File: config.mk
export PLATFORM = asap7
export DESIGN_NAME = sub_serial
export DESIGN_NICKNAME = d
export VERILOG_FILES = /design/src/rtl/sub_serial.sv
export SDC_FILE = /design/constraint.sdc
export NUM_CORES = 1
export LEC_CHECK = 0
export BUFFER_PORTS_ARGS = -buffer_cell BUFx2_ASAP7_75t_R
export CORE_ASPECT_RATIO = 1.75
export CORE_MARGIN = 1
export CORE_UTILIZATION = 60
export CORNER = WC
export CTS_BUF_LIST = BUFx16f_ASAP7_75t_R
export CTS_CLUSTER_DIAMETER = 5
export CTS_CLUSTER_SIZE = 20
export DETAILED_ROUTE_END_ITERATION = 12
export HOLD_SLACK_MARGIN = 3.0
export PLACE_DENSITY = 0.84
export SLEW_MARGIN = 20
export SYNTH_ARGS = -nofsm -noshare
export SYNTH_HDL_FRONTEND = slang
export SYNTH_SLANG_ARGS = --single-unit
File: constraint.sdc
# times in ps, capacitances in fF
create_clock -name clk -period 875 [get_ports clk]
set_input_delay 0 -clock clk [delete_from_list [all_inputs] [get_ports clk]]
set_output_delay 0 -clock clk [all_outputs]
set_load 1 [all_outputs]
File: src/rtl/sub_serial.sv
// Bit-serial unsigned subtractor: one full-subtractor cell and a borrow flop
// consume the operands LSB first, one bit per clock, over WIDTH RUN cycles.
module sub_serial #(
  parameter int WIDTH = 8
) (
  input  logic             clk,
  input  logic             rst,
  input  logic             start,
  input  logic [WIDTH-1:0] a,
  input  logic [WIDTH-1:0] b,
  output logic             busy,
  output logic             done,
  output logic [WIDTH-1:0] diff,
  output logic             borrow
);

  localparam int CNT_W = $clog2(WIDTH) + 1;

  typedef enum logic [1:0] {
    IDLE = 2'd0,
    RUN  = 2'd1,
    DONE = 2'd2
  } state_t;

  state_t             state_q, state_d;
  logic [WIDTH-1:0]   a_sr, b_sr, res_sr;
  logic [WIDTH-1:0]   diff_q;
  logic               borrow_q;
  logic               br;
  logic [CNT_W-1:0]   cnt;
  logic               d, br_next, last_bit, accept;

  // Full-subtractor cell: returns {borrow_out, difference_bit}.
  function automatic logic [1:0] fsub(input logic ai, input logic bi, input logic bin);
    logic dd, bo;
    dd = ai ^ bi ^ bin;
    bo = (~ai & bi) | (~(ai ^ bi) & bin);
    return {bo, dd};
  endfunction

  assign {br_next, d} = fsub(a_sr[0], b_sr[0], br);
  assign last_bit     = (cnt == CNT_W'(WIDTH - 1));
  assign accept       = start && ((state_q == IDLE) || (state_q == DONE));

  always_comb begin
    state_d = state_q;
    unique case (state_q)
      IDLE:    if (start) state_d = RUN;
      RUN:     if (last_bit) state_d = DONE;
      DONE:    state_d = start ? RUN : IDLE;
      default: state_d = IDLE;
    endcase
  end

  always_ff @(posedge clk) begin
    if (rst) begin
      state_q  <= IDLE;
      a_sr     <= '0;
      b_sr     <= '0;
      res_sr   <= '0;
      br       <= 1'b0;
      cnt      <= '0;
      diff_q   <= '0;
      borrow_q <= 1'b0;
    end else begin
      state_q <= state_d;
      if (accept) begin
        a_sr   <= a;
        b_sr   <= b;
        res_sr <= '0;
        br     <= 1'b0;
        cnt    <= '0;
      end else if (state_q == RUN) begin
        a_sr   <= a_sr >> 1;
        b_sr   <= b_sr >> 1;
        res_sr <= {d, res_sr[WIDTH-1:1]};
        br     <= br_next;
        cnt    <= cnt + CNT_W'(1);
        // Outputs update only with the completed word, never mid-operation.
        if (last_bit) begin
          diff_q   <= {d, res_sr[WIDTH-1:1]};
          borrow_q <= br_next;
        end
      end
    end
  end

  assign busy   = (state_q == RUN);
  assign done   = (state_q == DONE);
  assign diff   = diff_q;
  assign borrow = borrow_q;

endmodule

==> metrics.md, run 1 <==
| Metric | Value |
|---|---|
| Count of vias placed by the detailed router | 1647 |
| Summed negative setup slack over all endpoints | 0 ps |
| Normalized max-slew margin | 0.475 |
| Starting density of the core | 0.623 |
| M3 wire length | 219 µm |
| Proportion of synthesized flip-flops having asynchronous set or reset | 0 |
| Total clock buffers created by CTS | 5 |
| Switching part of the total | 0.227 |
| Half-perimeter wire length of the detailed placement result | 288 µm |
| Pin count of the biggest net entering global routing | 25 |
| Detailed-route DRC error count | 0 |
| Total grt overflow | 0 |
| Drt pass-1 iters | 3 |
| Summed instance area of the synthesized netlist | 27.0 µm² |
| # port buffers | 29 |
| Result of the run | finished, final reports clean |
| Final count of negative-setup-slack endpoints | 0 |
| Cell chosen for the clock root | BUFx16f |
| Synth top cells by count | DFFHQNx1, INVx1, AO21x1, BUFx2, OA211x2 |
| Worst hold path cell count | 4 |
| Drt via density | 5.84 |
| Clock insertion delay at the later pin of the skew report | 55 ps |
| Core ar. | 43.4 µm² |
| Yosys top cell area share | 0.421 |
| Maximum ir drop on the vdd rail | 2660 µV |
| Number of distinct library cells after synthesis | 28 |
| Top achievable clock speed | 2300 MHz |
| Total number of yosys warnings | 1 |
| Net switching power | 24.2 µW |
| Final weighted congestion in routability-driven placement | 0.493 |
| Count of max-cap constraint violations | 0 |
| Max Transition Viols Final | 0 |
| Highest routed metal layer | M5 |
| Wire length on M2 | 138 µm |
| Post-Syn Area per Cell | 0.130 µm² |
| Post-route total power | 107 µW |
| Worst Clk Skew | 3.00 ps |
| Ratio of final minimum period to clock period | 0.497 |
| Final cell utilization of the core | 0.693 |
| Cell row count | 32 |
| CP endpoint kind | flop |
| Die ar. | 76.9 µm² |
| Fraction of power consumed by combinational cells | 0.110 |
| Number of nets produced by synthesis | 228 |
| Internal | 82.3 µW |
| Signed area change from the synthesized netlist to the final layout | 11.2% |
| Sink Count | 39 |
| Hold violation total from the final report | 0 |
| Slew at the pin with the worst max-slew slack | 168 ps |
| R2r worst-path depth | 6 |
| Post-layout minimum cycle time | 435 ps |
| Data arrival time of the critical path | 472 ps |
| Dominant synthesized flop cell | DFFHQNx1 |
| Number of ports placed on the die boundary | 30 |
| Number of synthesized register bits | 39 |
| H-tree lvl count | 2 |
| Main area contributors after synthesis | DFFHQNx1, OA211x2, AO21x1, BUFx2, INVx1 |
| Max Buffers Root-to-Sink | 2 |
| Maximum fanout along the worst path | 20 |
| Post-synthesis instance total | 208 |
| Leading area contributor after synthesis | DFFHQNx1 |
| Library cell with the highest instance count after synthesis | DFFHQNx1 |
| Fin worst setup slack | 440 ps |
| Clk pwr share | 0.451 |
| Buffer count from post-CTS setup fixing | 0 |
| Total leakage power | 0.362 µW |
| Worst Path Class, Setup | flop to flop |
| M4 wire length | 29 µm |
| TritonCTS clock tree | done |
| Post-placement worst setup slack | 467 ps |
| Post-detailed-route count of antenna-violating nets | 0 |
| Floorplan die height | 10.9 µm |
| RSZ-0062 raised after global routing | no |
| Clock transition time at the flip-flop clock pins of the worst setup and hold paths | 15 ps |
| DRC marker count from the first detailed-route iteration | 43 |
| Total inserted antenna cells | 0 |
| Class of the tightest hold or removal check | primary input to flop |
| Number of global-route vias before repair | 1656 |
| Wire length per cell after detailed routing | 1.45 µm |
| Combined global-route utilization of all metal layers | 0.0708 |
| Overall die width | 7.07 µm |
| Total power per unit cell area | 3560 nW/µm² |
| Sequential share of the synthesized area | 0.421 |
| Relative contribution of sequential cells to total power | 0.438 |
| Share of layout cells above drive strength 1 | 0.358 |
| First-pass GRT wire length | 715 µm |
| Number of nets in the layout | 237 |
| Worst Path Required | 912 ps |
| Kind of start point of the critical path | flop |
| Final wirelength | 409 µm |
layout make-up:
cell class | instances | area [µm²]
fillers | 226 | 13.3
flip-flops and latches | 39 | 11.4
multi-input cells | 104 | 11.0
repair buffers | 34 | 2.48
well taps | 64 | 1.87
clock buffers | 5 | 1.60
inverters | 33 | 1.53
clock inverters | 3 | 0.190
worst max-delay path: stages, from the launching register on:
cell	delay [ps]
DFFHQNx1	120
INVx6	31
NAND2x2	63
INVx2	81
OR3x1	65
AOI21x1	20
BUFx2	32
per-stage QoR:
stage	cell area, µm²	std cells	hold WS (ps)
global route	30.0	282	4.71
detailed placement	27.9	269	44.8
global placement	27.9	269	43.1
CTS	30.0	282	4.10
floorplan	27.0	208	14.8
finish	30.0	282	4.08
kinds of logic after synthesis:
group,share of synthesized area
buffers and inverters,0.172
adders and majority gates,0.00756
and+or+nand+nor,0.139
DFF,0.421
AOI/OAI and AO/OA,0.261
state kept, by name, summed over array words and instances (netlist names):
register,flops
diff,8
b_sr,8
state_q,2
a_sr,8
res_sr,7
borrow,1
br,1
cnt,4
layer usage:
| layer | GRT usage | up-vias |
|---|---|---|
| M4 | 0.0277 | 23 |
| M5 | 0.0324 | 0 |
| M7 | 0 | - |
| M6 | 0 | 0 |
| M3 | 0.153 | 62 |
| M1 | - | 695 |
| M2 | 0.130 | 867 |
repair_timing:
action | in CTS | in global routing
endpoints found under the setup margin | 0 | 0
gates resized for setup | 0 | 0
hold buffers | 5 | 0
hold endpoints to repair | 6 | 0
placed cells by master, fill, tap and decap left out, types with 3 or more instances in the layout:
| master | Yosys | final |
|---|---|---|
| NAND2x1 | 12 | 12 |
| OAI21x1 | 3 | 3 |
| DFFHQNx1 | 39 | 39 |
| INVx2 | 1 | 3 |
| AND2x2 | 6 | 6 |
| BUFx2 | 19 | 34 |
| OR3x1 | 5 | 5 |
| OA21x2 | 4 | 4 |
| AOI21x1 | 10 | 10 |
| AO21x1 | 19 | 19 |
| OA211x2 | 17 | 17 |
| AO221x1 | 7 | 7 |
| INVx1 | 31 | 31 |
| NOR2x1 | 3 | 3 |
| AND3x1 | 5 | 5 |
| BUFx16f | 0 | 5 |
| AO32x1 | 4 | 4 |
final timing paths:
check | end | from | slack (ps)
setup reg to reg | a_sr[7] | state_q[0] | 440
setup / recovery | a_sr[7] | state_q[0] | 440
hold / removal | b_sr[3] | b[3] | 4
hold reg to reg | b_sr[3] | b_sr[3] | 78
power by group through the flow:
stage / Clock (µW) / Combinational, µW / Sequential [µW]
after floorplan: 0 / 10.9 / 47.7
after global placement: 0 / 11.4 / 47.8
after detailed placement: 0 / 11.4 / 47.9
after CTS: 48.6 / 11.8 / 46.9
after global routing: 49.8 / 12.5 / 47.0
final: 48.3 / 11.8 / 46.9
Power figures use the tool's default switching activity.
==> run 2: changes to the inputs <==
CORE_UTILIZATION = 57   (was 60)
PLACE_DENSITY = 0.81   (was 0.84)
clock period = 435 ps   (was 875 ps; I/O delays follow)
==> metrics.md, run 2 (same netlist as run 1, synthesis figures left out) <==
| Metric | Value |
|---|---|
| Result of the run | finished, final reports clean |
| H-tree lvl count | 2 (unchanged) |
| Normalized max-slew margin | 0.503 (+0.0279) |
| # port buffers | 29 (unchanged) |
| Class of the tightest hold or removal check | primary input to flop |
| Most used cells in the layout excluding fill and tap cells | DFFHQNx1, BUFx2, INVx1, AO21x1, OA211x2 |
| Total grt overflow | 0 (unchanged) |
| Critical register-to-register path startpoint | state_q[0] |
| R2r worst-path depth | 4 (-2) |
| Maximum cell stage delay along the critical path | 118 ps (-2 ps) |
| Total clock buffers created by CTS | 5 (unchanged) |
| Detailed-route DRC error count | 0 (unchanged) |
| Ratio of final minimum period to clock period | 0.842 (+0.345) |
| Number of global-route vias before repair | 1693 (+2.2%) |
| Cell row count | 33 (+3.1%) |
| First-pass GRT wire length | 682 µm (-4.6%) |
| Number of ports placed on the die boundary | 30 (unchanged) |
| Maximum fanout along the worst path | 17 (-15%) |
| Drt pass-1 iters | 3 (unchanged) |
| Maximum ir drop on the vdd rail | 5270 µV (+98%) |
| Share of layout cells above drive strength 1 | 0.362 (+0.00419) |
| Cell chosen for the clock root | BUFx16f |
| Critical path's slowest cell | DFFHQNx1 |
| Endpoint of the most critical setup path | res_sr[2] |
| Number of buffers and inverters on the critical path | 1 (-2) |
| CP Launch Point | state_q[0] |
| Instance count on the critical path | 4 (-2) |
| CTS resizes | 0 (unchanged) |
| Pin count of the biggest net entering global routing | 21 (-16%) |
| TritonCTS clock tree | done |
| Sink Count | 39 (unchanged) |
| Half-perimeter wire length of the detailed placement result | 301 µm (+4.8%) |
| Worst-case register-to-register setup slack | 69 ps (-371 ps) |
| Slew at the pin with the worst max-slew slack | 159 ps (-8.94 ps) |
| Worst Clk Skew | 2.70 ps (-0.299 ps) |
| Final design instance area without fill | 30.3 µm² (+0.82%) |
| Count of vias placed by the detailed router | 1631 (-0.97%) |
| RSZ-0062 raised after global routing | no |
| Dominant delay contributor by cell family on the critical path | simple AND/OR/NAND/NOR gates |
| Count of max-cap constraint violations | 0 (unchanged) |
| Total inserted antenna cells | 0 (unchanged) |
| Signed area change from the synthesized netlist to the final layout | 12.1% |
| Clock transition time at the flip-flop clock pins of the worst setup and hold paths | 14 ps (about the same) |
| Post-route total power | 213 µW (+99%) |
| Post-placement worst setup slack | 66.9 ps (-400 ps) |
| Worst Path Required | 469 ps (-443 ps) |
| Max Transition Viols Final | 0 (unchanged) |
| Total power per unit cell area | 7020 nW/µm² (+97%) |
| Final cell utilization of the core | 0.663 (-0.0297) |
| Worst Path Class, Setup | flop to flop |
| Final weighted congestion in routability-driven placement | 0.486 (-1.3%) |
| Kind of start point of the critical path | flop |
| Final wirelength | 401 µm (-2.0%) |
| Worst reg2reg path endpoint | res_sr[2] |
| Area of placed instances | 28.2 µm² (+1.3%) |
| Top achievable clock speed | 2730 MHz (+19%) |
| Final-layout fill cell count | 247 (+9.3%) |
| Wire length per cell after detailed routing | 1.40 µm (-3.7%) |
| Fin worst setup slack | 68.6 ps (-371 ps) |
| Clock insertion delay at the later pin of the skew report | 55 ps (about the same) |
| Summed negative setup slack over all endpoints | 0 ps (unchanged) |
| DRC marker count from the first detailed-route iteration | 43 (unchanged) |
| Post-layout minimum cycle time | 366 ps (-68.6 ps) |
| Overall die width | 7.20 µm (+1.9%) |
| Floorplan die height | 11.1 µm (+2.1%) |
| Drt via density | 5.68 (-2.7%) |
| Total leakage power | 0.366 µW (+0.88%) |
| Number of nets in the layout | 240 (+1.3%) |
| CP endpoint kind | flop |
| Starting density of the core | 0.591 (-0.0316) |
| Most frequent standard cell in the layout excluding fill and tap cells | DFFHQNx1 |
| Data arrival time of the critical path | 400 ps (-72 ps) |
| Combined global-route utilization of all metal layers | 0.0666 (-0.00412) |
| Post-detailed-route count of antenna-violating nets | 0 (unchanged) |
| Hold violation total from the final report | 0 (unchanged) |
| Buffer count from post-CTS setup fixing | 0 (unchanged) |
| Max Buffers Root-to-Sink | 2 (unchanged) |
| Core ar. | 45.7 µm² (+5.3%) |
| Final count of negative-setup-slack endpoints | 0 (unchanged) |
| Die ar. | 80.0 µm² (+4.0%) |
| Sequence of cells on the critical path | AND2x4 > NOR2x1 > BUFx2 > OA211x2 |
[run 2: layer usage]
layer | up-vias | GRT usage | wire length, µm
M1 | 701 | - | -
M2 | 859 | 0.113 | 131
M3 | 52 | 0.150 | 220
M4 | 19 | 0.0294 | 28
M5 | 0 | 0.0292 | 20
M6 | 0 | 0 | 0
M7 | - | 0 | 0
[run 2: cell type report]
type | count | area, µm² | area share
clock buffers | 5 | 1.60 | 0.0529
clock inverters | 3 | 0.160 | 0.00529
inverters | 33 | 1.53 | 0.0505
multi-input cells | 104 | 11.0 | 0.363
flip-flops and latches | 39 | 11.4 | 0.375
well taps | 66 | 1.92 | 0.0635
repair buffers | 37 | 2.70 | 0.0890
[run 2: worst reg2reg max path, delay by kind of cell, from the launching register on]
family	cells	stage delay, ps
buf+inv	1	59
simple gates	2	124
compound gates	1	45
flops	1	118
[run 2: metrics by stage]
step	std cells	hold slack (ps)
after global routing	287	4.92
final	287	4.65
after global placement	275	42.9
after CTS	287	3.85
after detailed placement	275	44.0
after floorplan	208	14.8
[run 2: repair_timing]
item,4_1_cts,5_1_grt
endpoints found under the setup margin,0,0
endpoints found under the hold margin,5,0
hold buffers,4,0
[run 2: power breakdown]
part / switching, µW / internal (µW) / total (µW)
clock: 31.3 / 63.1 / 94.5
sequential: 3.22 / 90.9 / 94.2
combinational: 12.2 / 11.5 / 23.9
total: 46.7 / 165 / 213
[run 2: worst min-delay path by stage]
stage | from | to | slack [ps] | depth (start not counted)
2_1_floorplan | a[7] | a_sr[7] | 15 | 2
3_3_place_gp | a[7] | a_sr[7] | 43 | 3
4_1_cts | b[7] | b_sr[7] | 4 | 3
5_1_grt | b[7] | b_sr[7] | 5 | 3
3_5_place_dp | a[7] | a_sr[7] | 44 | 3
6_report | b[7] | b_sr[7] | 5 | 3
==> run 3: changes to the inputs <==
clock period = 340 ps   (was 435 ps; I/O delays follow)
==> metrics.md, run 3 (same netlist as run 1, synthesis figures left out) <==
| Metric | Value |
|---|---|
| Total power per unit cell area | 8820 nW/µm² (+26%) |
| Cell row count | 33 (unchanged) |
| Drt via density | 5.98 (+5.2%) |
| Worst Clk Skew | 3.06 ps (+0.353 ps) |
| Final weighted congestion in routability-driven placement | 0.497 (+2.2%) |
| Drt pass-1 iters | 2 (-1) |
| Fin worst setup slack | 18.5 ps (-50.0 ps) |
| Total clock buffers created by CTS | 5 (unchanged) |
| Total leakage power | 0.382 µW (+4.4%) |
| Number of nets in the layout | 249 (+3.8%) |
| Max Buffers Root-to-Sink | 2 (unchanged) |
| Maximum fanout along the worst path | 10 (-7) |
| DRC marker count from the first detailed-route iteration | 40 (-7.0%) |
| Final design instance area without fill | 31.1 µm² (+2.7%) |
| Clock insertion delay at the later pin of the skew report | 56 ps (about the same) |
| Share of layout cells above drive strength 1 | 0.378 (+0.0163) |
| Post-layout minimum cycle time | 321 ps (-45.0 ps) |
| Cell chosen for the clock root | BUFx16f |
| Top achievable clock speed | 3110 MHz (+14%) |
| Slew at the pin with the worst max-slew slack | 162 ps (+3.18 ps) |
| Class of the tightest hold or removal check | primary input to flop |
| Most frequent standard cell in the layout excluding fill and tap cells | BUFx2 |
| Half-perimeter wire length of the detailed placement result | 331 µm (+9.7%) |
| TritonCTS clock tree | done |
| Max Transition Viols Final | 0 (unchanged) |
| Core ar. | 45.7 µm² (unchanged) |
| Post-layout instance count excluding filler cells | 296 (+3.1%) |
| Count of max-cap constraint violations | 0 (unchanged) |
| Die ar. | 80.0 µm² (unchanged) |
| Final count of negative-setup-slack endpoints | 0 (unchanged) |
| Total grt overflow | 0 (unchanged) |
| Worst Path Class, Setup | flop to flop |
| Floorplan die height | 11.1 µm (unchanged) |
| Area of placed instances | 29.0 µm² (+2.6%) |
| Final cell utilization of the core | 0.681 (+0.0182) |
| Kind of start point of the critical path | flop |
| Number of ports placed on the die boundary | 30 (unchanged) |
| Worst Path Required | 386 ps (-83 ps) |
| Count of vias placed by the detailed router | 1770 (+8.5%) |
| H-tree lvl count | 2 (unchanged) |
| Ratio of final minimum period to clock period | 0.945 (+0.103) |
| Sink Count | 39 (unchanged) |
| Total inserted antenna cells | 0 (unchanged) |
| Most used cells in the layout excluding fill and tap cells | BUFx2, DFFHQNx1, INVx1, AO21x1, OA211x2 |
| Hold violation total from the final report | 0 (unchanged) |
| RSZ-0062 raised after global routing | no |
| Combined global-route utilization of all metal layers | 0.0732 (+0.00656) |
| Wire length per cell after detailed routing | 1.49 µm (+6.6%) |
| Detailed-route DRC error count | 0 (unchanged) |
| # port buffers | 29 (unchanged) |
| Final-layout fill cell count | 236 (-4.5%) |
| Clock transition time at the flip-flop clock pins of the worst setup and hold paths | 15 ps (about the same) |
| Normalized max-slew margin | 0.493 (-0.00995) |
| Post-placement worst setup slack | 4.67 ps (-62.2 ps) |
| Maximum ir drop on the vdd rail | 5440 µV (+3.2%) |
| Pin count of the biggest net entering global routing | 21 (unchanged) |
| Starting density of the core | 0.591 (unchanged) |
| Placed cell count | 283 (+2.9%) |
| Post-detailed-route count of antenna-violating nets | 0 (unchanged) |
| Number of global-route vias before repair | 1775 (+4.8%) |
| Overall die width | 7.20 µm (unchanged) |
| CP endpoint kind | flop |
| Final wirelength | 441 µm (+10%) |
| Signed area change from the synthesized netlist to the final layout | 15.2% |
| Result of the run | finished, final reports clean |
| Data arrival time of the critical path | 367 ps (-33 ps) |
| First-pass GRT wire length | 747 µm (+9.5%) |
-- run 3: changes by cell type in the layout (fill, tap and decap cells not counted), sizes merged --
cell	change
AND4	+1
BUF	+8
-- run 3: final timing paths --
check                   from  endpoint  slack [ps]  depth (start not counted)
setup reg to reg  state_q[0]   diff[5]          19                          4
hold / removal          b[7]   b_sr[7]           3                          3
setup / recovery  state_q[0]   diff[5]          19                          4
hold reg to reg      b_sr[2]   b_sr[2]          77                          1
-- run 3: power by group --
| part | internal (µW) | leakage (µW) | switching (µW) |
|---|---|---|---|
| sequential | 116 | 0.103 | 3.80 |
| combinational | 16.1 | 0.241 | 16.5 |
| clock | 80.5 | 0.0368 | 41.0 |
-- run 3: critical path: stages, from the launching register on --
cell	delay, ps
DFFHQNx1	110
INVx6	28
AND4x2	76
NAND2x2	39
OA211x2	58
-- run 3: final cells by class --
type	instances	area [µm²]	share of cell area
multi-input cells	105	11.1	0.357
clock inverters	3	0.146	0.00468
well taps	66	1.92	0.0618
repair buffers	45	3.43	0.110
clock buffers	5	1.60	0.0515
inverters	33	1.55	0.0496
flip-flops and latches	39	11.4	0.365
-- run 3: timing repair --
item / in CTS / in global routing
setup buffers: 0 / 0
gates resized for setup: 0 / 1
hold endpoints to repair: 4 / 0
hold buffers: 4 / 0
endpoints found under the setup margin: 0 / 16
-- run 3: through the flow --
step	hold slack [ps]	setup TNS, ps	power (µW)
global placement	33.6	0	154
floorplan	14.8	-162	151
detailed placement	34.1	0	155
finish	3.39	0	275
global route	3.62	0	281
CTS	3.37	0	275
-- run 3: metal layers --
layer	GRT usage	vias up	wire length, µm
M7	0	-	0
M5	0.0241	0	15
M3	0.160	82	245
M4	0.0379	23	34
M6	0	0	0
M2	0.133	943	145
M1	-	722	-
